## src/rtl/loader_pkg.sv

```systemverilog
// Shared constants, state encodings and address helper for the UART
// instruction-memory boot loader.
package loader_pkg;

  localparam logic [7:0] SYNC_BYTE         = 8'hA5;
  localparam int         MAX_WORDS_DEFAULT = 14;

  typedef enum logic [2:0] {
    IDLE  = 3'd0,
    COUNT = 3'd1,
    DATA  = 3'd2,
    WRITE = 3'd3,
    DONE  = 3'd4
  } ld_state_t;

  typedef enum logic [1:0] {
    RX_IDLE  = 2'd0,
    RX_START = 2'd1,
    RX_DATA  = 2'd2,
    RX_STOP  = 2'd3
  } rx_state_t;

  // Word index to memory byte address.
  function automatic logic [31:0] word_addr(input logic [3:0] idx);
    return {26'd0, idx, 2'b00};
  endfunction

endpackage

```

## src/rtl/uart_imem_loader_uart_rx.sv

```systemverilog
// 8N1 UART receiver: 2-flop synchroniser, mid-bit sampling, one-cycle
// rx_valid / rx_ferr pulses.
module uart_rx
  import loader_pkg::*;
#(
  parameter int CLKS_PER_BIT = 87
) (
  input  logic       CLK,
  input  logic       RST,
  input  logic       rx,
  output logic       rx_valid,
  output logic [7:0] rx_byte,
  output logic       rx_ferr
);

  localparam int TW = (CLKS_PER_BIT > 1) ? $clog2(CLKS_PER_BIT) : 1;
  localparam logic [TW-1:0] LAST_TICK = TW'(CLKS_PER_BIT - 1);
  localparam logic [TW-1:0] HALF_TICK = TW'(CLKS_PER_BIT / 2 - 1);

  logic            r_sync1;
  logic            r_sync2;
  rx_state_t       r_state;
  logic [TW-1:0]   r_timer;
  logic [2:0]      r_bit_idx;
  logic [7:0]      r_shift;
  logic            r_wait_high;

  // Receive state machine; after a framing error it waits for a high line before re-arming.
  always_ff @(posedge CLK or posedge RST) begin
    if (RST) begin
      r_sync1     <= 1'b1;
      r_sync2     <= 1'b1;
      r_state     <= RX_IDLE;
      r_timer     <= '0;
      r_bit_idx   <= 3'd0;
      r_shift     <= 8'd0;
      r_wait_high <= 1'b0;
      rx_valid    <= 1'b0;
      rx_byte     <= 8'd0;
      rx_ferr     <= 1'b0;
    end else begin
      r_sync1  <= rx;
      r_sync2  <= r_sync1;
      rx_valid <= 1'b0;
      rx_ferr  <= 1'b0;
      case (r_state)
        RX_IDLE: begin
          r_timer <= '0;
          if (r_wait_high) begin
            if (r_sync2) r_wait_high <= 1'b0;
          end else if (!r_sync2) begin
            r_state <= RX_START;
          end
        end
        RX_START: begin
          if (r_timer == HALF_TICK) begin
            r_timer   <= '0;
            r_bit_idx <= 3'd0;
            r_state   <= r_sync2 ? RX_IDLE : RX_DATA;
          end else begin
            r_timer <= r_timer + 1'b1;
          end
        end
        RX_DATA: begin
          if (r_timer == LAST_TICK) begin
            r_timer   <= '0;
            r_shift   <= {r_sync2, r_shift[7:1]};
            r_bit_idx <= r_bit_idx + 3'd1;
            if (r_bit_idx == 3'd7) r_state <= RX_STOP;
          end else begin
            r_timer <= r_timer + 1'b1;
          end
        end
        RX_STOP: begin
          if (r_timer == LAST_TICK) begin
            r_timer <= '0;
            r_state <= RX_IDLE;
            if (r_sync2) begin
              rx_valid <= 1'b1;
              rx_byte  <= r_shift;
            end else begin
              rx_ferr     <= 1'b1;
              r_wait_high <= 1'b1;
            end
          end else begin
            r_timer <= r_timer + 1'b1;
          end
        end
        default: r_state <= RX_IDLE;
      endcase
    end
  end

endmodule

```

## src/rtl/uart_imem_loader.sv

```systemverilog
// UART boot loader: parses A5/N/data frames, packs little-endian words and
// drives one-cycle instruction-memory writes while holding the core off.
module uart_imem_loader
  import loader_pkg::*;
#(
  parameter int CLKS_PER_BIT = 87,
  parameter int MAX_WORDS    = MAX_WORDS_DEFAULT
) (
  input  logic        CLK,
  input  logic        RST,
  input  logic        rx,
  output logic        imem_we,
  output logic [31:0] imem_addr,
  output logic [31:0] imem_wd,
  output logic        core_hold,
  output logic        load_done,
  output logic        load_err
);

  localparam logic [7:0] MAX_N = 8'(MAX_WORDS);

  logic       w_rx_valid;
  logic [7:0] w_rx_byte;
  logic       w_rx_ferr;

  ld_state_t   r_state;
  logic [3:0]  r_n;
  logic [3:0]  r_word_idx;
  logic [1:0]  r_byte_idx;
  logic [31:0] r_asm;

  uart_rx #(.CLKS_PER_BIT(CLKS_PER_BIT)) u_rx (
    .CLK      (CLK),
    .RST      (RST),
    .rx       (rx),
    .rx_valid (w_rx_valid),
    .rx_byte  (w_rx_byte),
    .rx_ferr  (w_rx_ferr)
  );

  // Loader FSM; the write strobe is registered on the 4th byte so it is high during WRITE.
  always_ff @(posedge CLK or posedge RST) begin
    if (RST) begin
      r_state    <= IDLE;
      r_n        <= 4'd0;
      r_word_idx <= 4'd0;
      r_byte_idx <= 2'd0;
      r_asm      <= 32'd0;
      imem_we    <= 1'b0;
      imem_addr  <= 32'd0;
      imem_wd    <= 32'd0;
      core_hold  <= 1'b0;
      load_done  <= 1'b0;
      load_err   <= 1'b0;
    end else begin
      imem_we   <= 1'b0;
      imem_addr <= 32'd0;
      imem_wd   <= 32'd0;
      load_done <= 1'b0;
      case (r_state)
        IDLE: begin
          if (w_rx_valid && (w_rx_byte == SYNC_BYTE)) begin
            load_err <= 1'b0;
            r_state  <= COUNT;
          end
        end
        COUNT: begin
          if (w_rx_ferr) begin
            load_err <= 1'b1;
            r_state  <= IDLE;
          end else if (w_rx_valid) begin
            if ((w_rx_byte != 8'd0) && (w_rx_byte <= MAX_N)) begin
              r_n        <= w_rx_byte[3:0];
              r_word_idx <= 4'd0;
              r_byte_idx <= 2'd0;
              core_hold  <= 1'b1;
              r_state    <= DATA;
            end else begin
              load_err <= 1'b1;
              r_state  <= IDLE;
            end
          end
        end
        DATA: begin
          if (w_rx_ferr) begin
            load_err <= 1'b1;
            r_state  <= IDLE;
          end else if (w_rx_valid) begin
            r_asm[{r_byte_idx, 3'b000} +: 8] <= w_rx_byte;
            r_byte_idx <= r_byte_idx + 2'd1;
            if (r_byte_idx == 2'd3) begin
              imem_we   <= 1'b1;
              imem_addr <= word_addr(r_word_idx);
              imem_wd   <= {w_rx_byte, r_asm[23:0]};
              r_state   <= WRITE;
            end
          end
        end
        WRITE: begin
          if (r_word_idx == (r_n - 4'd1)) begin
            load_done <= 1'b1;
            r_state   <= DONE;
          end else begin
            r_word_idx <= r_word_idx + 4'd1;
            r_byte_idx <= 2'd0;
            r_state    <= DATA;
          end
        end
        DONE: begin
          core_hold <= 1'b0;
          r_state   <= IDLE;
        end
        default: r_state <= IDLE;
      endcase
    end
  end

endmodule

```

## config.mk

```make
export PLATFORM = ihp-sg13g2
export DESIGN_NAME = uart_imem_loader
export DESIGN_NICKNAME = d
export VERILOG_FILES = /design/src/rtl/loader_pkg.sv /design/src/rtl/uart_imem_loader_uart_rx.sv /design/src/rtl/uart_imem_loader.sv
export SDC_FILE = /design/constraint.sdc
export NUM_CORES = 1
export LEC_CHECK = 0
export BUFFER_PORTS_ARGS = -buffer_cell sg13g2_buf_2
export CAP_MARGIN = 20
export CORE_MARGIN = 20
export CORE_UTILIZATION = 51
export CTS_CLUSTER_DIAMETER = 30
export CTS_CLUSTER_SIZE = 5
export DETAILED_ROUTE_END_ITERATION = 10
export GPL_TIMING_DRIVEN = 1
export PLACE_DENSITY = 0.78
export RECOVER_POWER = 100
export SYNTH_ARGS = -nofsm -noshare
export SYNTH_HDL_FRONTEND = slang
export SYNTH_SLANG_ARGS = --single-unit
```

## constraint.sdc

```tcl
create_clock -name CLK -period 2.2 [get_ports CLK]
set_clock_uncertainty 0.1 [all_clocks]
set_input_delay 0.22 -clock CLK [delete_from_list [all_inputs] [get_ports CLK]]
set_output_delay 0.22 -clock CLK [all_outputs]
set_load 0.05 [all_outputs]
```

==> results.cfg, run 1 <==
[yosys]
synth_comb_area_leader = simple AND/OR/NAND/NOR gates
synth_seq_area_share_pct = 63.7
synth_cell_types = 34
synth_commonest_cells = dfrbpq_1, and2_1, mux2_1
syn_avg_cell_area_um2 = 21.2
synth_area_leader_cell = dfrbpq_1
synth_top_cell_area_share_pct = 63.7
synth_compound_area_share_pct = 3.60
synth_ff_type = dfrbpq_1
synth-seq-cells = 110
syn_area_mm2 = 0.00846
yosysMostFrequentCell = dfrbpq_1
synthSimpleGateAreaFrac_pct = 16.0
synthXorXnorAreaFrac_pct = 1.37
synth_area_leaders = dfrbpq_1, mux2_1, and2_1
synth_warnings = 1
synthCells = 399
synth.area.mux_share_pct = 10.7

[grt]
grt_pass1_vias = 3050
grt_use_total_pct = 6.20
grt_max_degree = 17
grt_pass1_wl_um = 20200
antenna_found_initial = 0
grt_overflow_total = 0

[routing]
wl_metal2_um = 7100
num_vias = 2956
drt_pass1_iterations = 4
dr_wl_metal4_um = 249
wirelength_um = 12600
wl_per_cell_um = 26.1
ant_nets = 0
drc_errors = 0
drt-initial-drc-count = 135
metal3_length_um = 5280
avgViaCountPerCell = 6.11

[final_layout]
fin_util_pct = 58.4
drive_above_1_share_pct = 6.20
nFillCells = 822
multi_input_area_mm2 = 0.00266
regArea_mm2 = 0.00539
area_growth_pct = 10.4
diodes = 0
nNetsFinal = 487

[power]
pwr-share-comb_pct = 5.1
ir_drop_mv = 6.12
internal_power_mw = 3.37
p_clk_share_pct = 25.1
p_switching_mw = 0.631
p_total_mw = 4.00
swShare_pct = 15.8
p_leak_nw = 464
seqPwrFrac_pct = 69.8
power_density_mw_per_mm2 = 429

[setup_path]
rr_worst_depth = 5
r2r_slack_ns = 0.41
cp.required_ns = 2.32
worst-path-stages = 5
critPathLaunch = r_state[1]$_DFFE_PP0P_
path_max_fanout = 8
worst-path-buf-inv = 0
r2r_end = r_asm[6]$_DFFE_PP0P_
critical_path.slowest_cell = nor3_1
crit_path_start_kind = flip-flop
arrival_ns = 1.91
critPathCaptureType = flip-flop
crit_chain = nor2b_1 -> and2_1 -> nand2_1 -> nor3_1 -> mux2_1
r2r_start = r_state[1]$_DFFE_PP0P_
crit_path_max_incr_delay_ns = 0.54
critical_path_class = reg -> reg
cp_top_family = simple AND/OR/NAND/NOR gates
crit_path_end = r_asm[6]$_DFFE_PP0P_

[die]
fp.coreArea_mm2 = 0.0160
ios = 71
die_area_mm2 = 0.0285
taps = 0
initial_core_util_pct = 52.9
die_y_um = 169
rows = 33
die_w_um = 169

[hold_path]
hp-class = reg -> reg

[placed_design]
dp_hpwl_um = 9500
gp_congestion = 0.516
place.port_buffers = 42

[clock_network]
root_buffer = buf_4
clockBufferDepth = 2
cts_tree = done
post_cts_resized = 0
clkTransAtPathRegs_ns = 0.04
cts.sinks = 110
numCtsBuffers = 17
ctsHtreeMaxLevel = 4
clock_latency_ns = 0.34

[timing]
drv_slew = 0
hold_violations = 0
post-route-period-util_pct = 81.2
fmax_ghz = 0.560
fin_crit_ns = 1.79
max-slew-margin-rel_pct = 73.4
tns_ns = 0
rsz0062_at_grt = false
tightest_slew_ns = 0.666
drv_fanout = 1
finalSetupViolations = 0

[outcome]
outcome = finished, violations left
violations = max-fanout violations

[job]
max-cap-violations = 0
==> placed cells by master, fill, tap and decap left out, drive strengths merged <==
cell type,Yosys,layout
a21oi,8,8
nand2,18,18
and4,1,1
xor2,3,3
mux2,49,49
or2,3,3
nand2b,10,10
and2,45,45
dlygate4sd3,0,2
a21o,1,1
nor2,14,14
o21ai,17,17
a22oi,6,6
nand3b,2,2
or3,3,3
nor2b,4,4
nor4,6,6
nor3,7,7
xnor2,5,5
nand3,14,14
dfrbpq,110,110
buf,38,92
inv,18,20
and3,1,1
tielo,1,28
or4,3,3
nand4,12,12
==> metal layers <==
| layer | vias up | share of wire, % | global-route usage, % |
|---|---|---|---|
| Metal5 | - | 0 | 0 |
| Metal3 | 55 | 42 | 9.04 |
| Metal2 | 1339 | 56 | 16.7 |
| Metal1 | 1562 | - | - |
| Metal4 | 0 | 2.0 | 0 |
==> worst reg2reg max path: cells and delay by family, from the launching register on <==
kind,cells,stage delay [ns]
DFF,1,0.25
muxes,1,0.28
and+or+nand+nor,4,1.04
==> layout make-up <==
| type | count | area share (%) |
|---|---|---|
| tie cells | 28 | 2.18 |
| inverters | 18 | 1.07 |
| repair buffers | 77 | 6.22 |
| clock inverters | 2 | 0.117 |
| multi-input cells | 232 | 28.5 |
| flip-flops and latches | 110 | 57.7 |
| clock buffers | 17 | 4.20 |
==> how the worst min path moves through the flow <==
| stage | from | to | slack [ns] | cells after the start |
|---|---|---|---|---|
| floorplan | u_rx.r_sync1$_DFF_PP1_ | u_rx.r_sync2$_DFF_PP1_ | 0.08 | 0 |
| global placement | u_rx.r_sync1$_DFF_PP1_ | u_rx.r_sync2$_DFF_PP1_ | 0.09 | 0 |
| detailed placement | u_rx.r_sync1$_DFF_PP1_ | u_rx.r_sync2$_DFF_PP1_ | 0.09 | 0 |
| CTS | u_rx.r_sync1$_DFF_PP1_ | u_rx.r_sync2$_DFF_PP1_ | 0.10 | 0 |
| global route | u_rx.r_sync1$_DFF_PP1_ | u_rx.r_sync2$_DFF_PP1_ | 0.11 | 0 |
| finish | u_rx.r_sync1$_DFF_PP1_ | u_rx.r_sync2$_DFF_PP1_ | 0.1 | 0 |
==> kinds of logic (layout without fill, tap and decap cells) <==
family | count (synthesis) | in the layout
XOR/XNOR | 8 | 8
AND/OR/NAND/NOR | 143 | 143
buffers and inverters | 56 | 114
other | 1 | 28
AO/OA/AOI/OAI | 32 | 32
flip-flops | 110 | 110
multiplexers | 49 | 49
==> repair_timing <==
| item | in CTS | in global routing |
|---|---|---|
| endpoints found under the hold margin | 2 | 0 |
| endpoints found under the setup margin | 0 | 0 |
| setup buffers | 0 | 0 |
| hold buffers | 2 | 0 |
==> registers in the layout (all words and copies together) (netlist names), 2 cells and up <==
| signal | flops |
|---|---|
| imem_wd | 32 |
| r_asm | 24 |
| u_rx.r_shift | 8 |
| u_rx.rx_byte | 8 |
| u_rx.r_timer | 7 |
| imem_addr | 4 |
| r_n | 4 |
| r_word_idx | 4 |
| r_state | 3 |
| u_rx.r_bit_idx | 3 |
| r_byte_idx | 2 |
| u_rx.r_state | 2 |
==> power by group through the flow <==
stage          clock network [mW]  logic, mW  registers, mW
2_1_floorplan                   0      0.176           2.81
3_3_place_gp                    0      0.195           2.82
3_5_place_dp                    0      0.200           2.82
4_1_cts                      1.03      0.204           2.79
5_1_grt                      1.10      0.224           2.79
6_report                     1.00      0.206           2.79
==> per-stage QoR <==
stage	instance area, um2	cells	hold slack, ns	setup slack (ns)
after floorplan	8660	426	0.0836	0.709
after global placement	8990	463	0.0852	0.719
after detailed placement	8990	463	0.0881	0.646
after CTS	9430	484	0.100	0.645
after global routing	9340	484	0.108	0.246
final	9340	484	0.0992	0.413
Power figures use the tool's default switching activity.
==> run 2: changes to the inputs <==
CORE_UTILIZATION = 56   (was 51)
PLACE_DENSITY = 0.81   (was 0.78)
clock period = 1.79 ns   (was 2.2 ns; I/O delays follow)
==> run 2 against run 1 <==
Effect of this change: the run still ends with max-fanout violations unresolved; total power increased by 22%; cell count rose by 0.62%; critical endpoint is now r_asm[0]$_DFFE_PP0P_; sequential share of layout area decreased by 0.056 points; final area is essentially flat; critical path type unchanged; routed wire length shrank 1.2%; flip-flop and latch count did not move.
==> results.cfg, run 2 (synthesis results as in run 1) <==
[outcome]
outcome = finished, violations left
violations = max-fanout violations

[final_layout]
largest_reg_flops = 32
nNetsFinal = 490
postLayoutCellArea_mm2 = 0.00934
largest_registers = imem_wd: 32 flops, r_asm: 24 flops
regMostFlops = imem_wd
fin_util_pct = 65.1
diodes = 0
layout.cells.non_filler = 487
layout_common_cells = dfrbpq_1, buf_1, and2_1
area_growth_pct = 10.5
drive_above_1_share_pct = 5.95
final_common_cell = dfrbpq_1

[timing]
tightest_slew_ns = 0.381
finalSetupViolations = 0
whs_ns = 0.0961
fmax_ghz = 0.656
max-slew-margin-rel_pct = 84.8
fin_crit_ns = 1.53
rsz0062_at_grt = false
layout_setup_ws_ns = 0.265
post-route-period-util_pct = 85.2
drv_slew = 0
hold_violations = 0
tns_ns = 0
drv_fanout = 1

[hold_path]
hp-class = reg -> reg
min_from = u_rx.r_sync1$_DFF_PP1_
min_delay_path_depth = 0
holdPathEnd = u_rx.r_sync2$_DFF_PP1_

[setup_path]
crit_chain = nor2b_1 -> and2_1 -> nand2_1 -> nor3_2 -> mux2_1
cp_top_family = simple AND/OR/NAND/NOR gates
cp.required_ns = 1.91
crit_path_max_incr_delay_ns = 0.33
critical_path_class = reg -> reg
r2r_slack_ns = 0.26
critPathCaptureType = flip-flop
rr_worst_depth = 5
r2r_end = r_asm[0]$_DFFE_PP0P_
worst-path-buf-inv = 0
crit_path_start_kind = flip-flop
r2r_start = r_state[1]$_DFFE_PP0P_
critical_path.slowest_cell = nor3_2
path_max_fanout = 8
arrival_ns = 1.64

[placed_design]
place.port_buffers = 42
placed_cells_incl_taps = 467
dp_hpwl_um = 9540
gp_congestion = 0.515
dpl-instance-area_mm2 = 0.00902
pre_cts_ws_ns = 0.288

[clock_network]
cts_tree = done
numCtsBuffers = 17
clockBufferDepth = 2
ctsHtreeMaxLevel = 4
clkTransAtPathRegs_ns = 0.04
hold_buffers = 1
clock_latency_ns = 0.33
cts_setup_buffers = 0
cts.sinks = 110
post_cts_resized = 0
root_buffer = buf_4

[die]
ios = 71
die_area_mm2 = 0.0265
die_y_um = 163
fp.coreArea_mm2 = 0.0143
initial_core_util_pct = 59.0
rows = 31
taps = 0
die_w_um = 163

[grt]
grt_overflow_total = 0
grt_use_total_pct = 6.60
busiest_layer = Metal2
grt_use_metal4_pct = 0
grt_pass1_wl_um = 19800
grt_max_degree = 17
antenna_found_initial = 0
grt.metal3_usage_pct = 9.41
metal2_usage_pct = 18.0
grt_pass1_vias = 2983

[routing]
avgViaCountPerCell = 6.02
drc_errors = 0
wirelength_um = 12500
drt_pass1_iterations = 4
num_vias = 2932
drt-initial-drc-count = 170
ant_nets = 0
wl_per_cell_um = 25.6

[power]
p_total_mw = 4.89
p_leak_nw = 365
ir_drop_mv = 7.56
power_density_mw_per_mm2 = 524

[job]
max-cap-violations = 0
[run 2: worst max-delay path by stage]
| stage | startpoint | depth (start not counted) | to | slack (ns) |
|---|---|---|---|---|
| floorplan | RST | 1 | core_hold$_DFFE_PP0P_ | 0.34 |
| global placement | u_rx.r_timer[1]$_DFF_PP0_ | 5 | u_rx.rx_byte[5]$_DFFE_PP0P_ | 0.31 |
| detailed placement | u_rx.r_timer[1]$_DFF_PP0_ | 5 | u_rx.rx_byte[1]$_DFFE_PP0P_ | 0.29 |
| CTS | u_rx.r_timer[1]$_DFF_PP0_ | 5 | u_rx.rx_byte[1]$_DFFE_PP0P_ | 0.28 |
| global route | r_state[1]$_DFFE_PP0P_ | 6 | r_asm[19]$_DFFE_PP0P_ | 0.12 |
| finish | r_state[1]$_DFFE_PP0P_ | 5 | r_asm[0]$_DFFE_PP0P_ | 0.26 |
[run 2: power by group]
part           switching, mW  total [mW]  internal (mW)
logic                  0.176       0.250         0.0738
clock network          0.537        1.21          0.677
registers             0.0373        3.43           3.39
[run 2: worst reg2reg max path, stage by stage (launching register included)]
cell and delay (ns):
dfrbpq_1 0.26, nor2b_1 0.19, and2_1 0.17, nand2_1 0.12, nor3_2 0.33, mux2_1 0.24
[run 2: cell type report]
| class | count | area [um2] |
|---|---|---|
| sequential | 110 | 5390 |
| fill | 674 | 5000 |
| multi-input combinational | 232 | 2660 |
| timing repair buffer | 80 | 593 |
| clock buffer | 17 | 392 |
| tie | 28 | 203 |
| inverter | 18 | 99.8 |
| clock inverter | 2 | 10.9 |
[run 2: metal layers]
metal | wire length [um] | share of wire [%]
Metal3 | 5020 | 40
Metal5 | 24 | 0.19
Metal4 | 364 | 2.9
Metal2 | 7070 | 57
==> run 3: changes to the inputs <==
CELL_PAD_IN_SITES_DETAIL_PLACEMENT = 1   (was default)
CELL_PAD_IN_SITES_GLOBAL_PLACEMENT = 1   (was default)
CORE_UTILIZATION = 47   (was 56)
PLACE_DENSITY = default   (was 0.81)
PLACE_DENSITY_LB_ADDON = 0.1   (was default)
SLEW_MARGIN = 20   (was default)
==> run 3 against run 2 <==
Effect of this change: the flow still finishes with violations (max-fanout violations); largest cell class unchanged; largest power group unchanged; flip-flop and latch count did not move; maximum frequency about the same; highest routed layer is now Metal4; sequential power is essentially flat.
==> results.cfg, run 3 (synthesis results as in run 1) <==
[timing]
fin_crit_ns = 1.53
tightest_slew_ns = 0.332
rsz0062_at_grt = false
post-route-period-util_pct = 85.2
fmax_ghz = 0.655
finalSetupViolations = 0
tns_ns = 0
drv_slew = 0
max-slew-margin-rel_pct = 86.8
drv_fanout = 1
hold_violations = 0

[setup_path]
r2r_slack_ns = 0.26
rr_worst_depth = 5
crit_path_start_kind = flip-flop
path_max_fanout = 8
arrival_ns = 1.65
critPathCaptureType = flip-flop
cp.required_ns = 1.92
critical_path_class = reg -> reg

[die]
rows = 34
initial_core_util_pct = 49.1
fp.coreArea_mm2 = 0.0172
die_area_mm2 = 0.0303
taps = 0
ios = 71
die_w_um = 174
die_y_um = 174

[power]
p_switching_mw = 0.784
power_density_mw_per_mm2 = 527
pwr-share-comb_pct = 5.1
ir_drop_mv = 2.98
swShare_pct = 15.9
p_leak_nw = 495
seqPwrFrac_pct = 69.6
internal_power_mw = 4.14
p_clk_share_pct = 25.4

[final_layout]
final_common_cell = dfrbpq_1
area_growth_pct = 10.6
nNetsFinal = 494
regMostFlops = imem_wd
layout_common_cells = dfrbpq_1, buf_1, and2_1
largest_reg_flops = 32
drive_above_1_share_pct = 5.50
largest_registers = imem_wd: 32 flops, r_asm: 24 flops
fin_util_pct = 54.4
nFillCells = 1075
diodes = 0

[routing]
wl_per_cell_um = 28.7
metal3_length_um = 6290
wirelength_um = 14100
ant_nets = 0
drc_errors = 0
wl_metal2_um = 7710
num_vias = 2998
drt-initial-drc-count = 113
avgViaCountPerCell = 6.11
drt_pass1_iterations = 4
dr_wl_metal4_um = 64

[hold_path]
min_delay_path_depth = 0
hp-class = reg -> reg

[outcome]
violations = max-fanout violations
outcome = finished, violations left

[grt]
grt_pass1_wl_um = 22600
grt_max_degree = 17
antenna_found_initial = 0
grt_use_total_pct = 6.53
grt_overflow_total = 0
grt_pass1_vias = 3296

[placed_design]
gp_congestion = 0.536
place.port_buffers = 42
dp_hpwl_um = 10600

[clock_network]
numCtsBuffers = 17
ctsHtreeMaxLevel = 4
cts_tree = done
clkTransAtPathRegs_ns = 0.04
cts.sinks = 110
post_cts_resized = 0
clock_latency_ns = 0.34
clockBufferDepth = 2
root_buffer = buf_4

[job]
max-cap-violations = 0
## run 3: critical path, stage by stage, from the launching register on
cell,delay (ns)
dfrbpq_1,0.22
nand4_1,0.23
nor4_1,0.27
nor2b_1,0.17
buf_1,0.21
mux2_1,0.20
## run 3: final cells by class
class / count / area [um2] / share of cell area (%)
Inverter: 18 / 98.0 / 1.05
Clock inverter: 2 / 10.9 / 0.116
Tie cell: 28 / 203 / 2.17
Multi-Input combinational cell: 232 / 2640 / 28.2
Clock buffer: 17 / 392 / 4.19
Sequential cell: 110 / 5390 / 57.6
Timing Repair Buffer: 84 / 622 / 6.65
## run 3: per-stage QoR
stage,hold slack [ns],instances,instance area (um2),worst slack (ns),power (mW)
after floorplan,0.0836,426,8660,0.340,3.67
after global routing,0.116,491,9360,0.121,5.07
after CTS,0.0953,491,9470,0.236,4.97
final,0.104,491,9360,0.264,4.93
after detailed placement,0.0914,471,9050,0.237,3.72
after global placement,0.0872,471,9050,0.291,3.71
## run 3: repair_timing
| item | in CTS | in global routing |
|---|---|---|
| hold buffers | 1 | 0 |
| hold endpoints to repair | 1 | 0 |
| setup buffers | 0 | 0 |
## run 3: path summary, 6_finish.rpt
| check | start | end |
|---|---|---|
| max | u_rx.r_timer[2]$_DFF_PP0_ | u_rx.rx_byte[2]$_DFFE_PP0P_ |
| min | u_rx.r_sync1$_DFF_PP1_ | u_rx.r_sync2$_DFF_PP1_ |
| max reg2reg | u_rx.r_timer[2]$_DFF_PP0_ | u_rx.rx_byte[2]$_DFFE_PP0P_ |
| min reg2reg | u_rx.r_sync1$_DFF_PP1_ | u_rx.r_sync2$_DFF_PP1_ |
| max in group asynchronous | RST | imem_we$_DFF_PP0_ |
| min in group asynchronous | RST | imem_wd[24]$_DFF_PP0_ |
## run 3: metal layers
metal	up-vias	track usage (%)	part of all wire, %
Metal1	1584	-	-
Metal2	1398	16.4	55
Metal3	16	10.4	45
Metal4	0	0.0444	0.45
Metal5	-	0	0
## run 3: power groups by stage
stage,logic [mW],registers [mW],clock network (mW)
floorplan,0.217,3.46,0
global placement,0.245,3.46,0
detailed placement,0.251,3.47,0
CTS,0.254,3.43,1.29
global route,0.278,3.43,1.36
finish,0.251,3.43,1.25
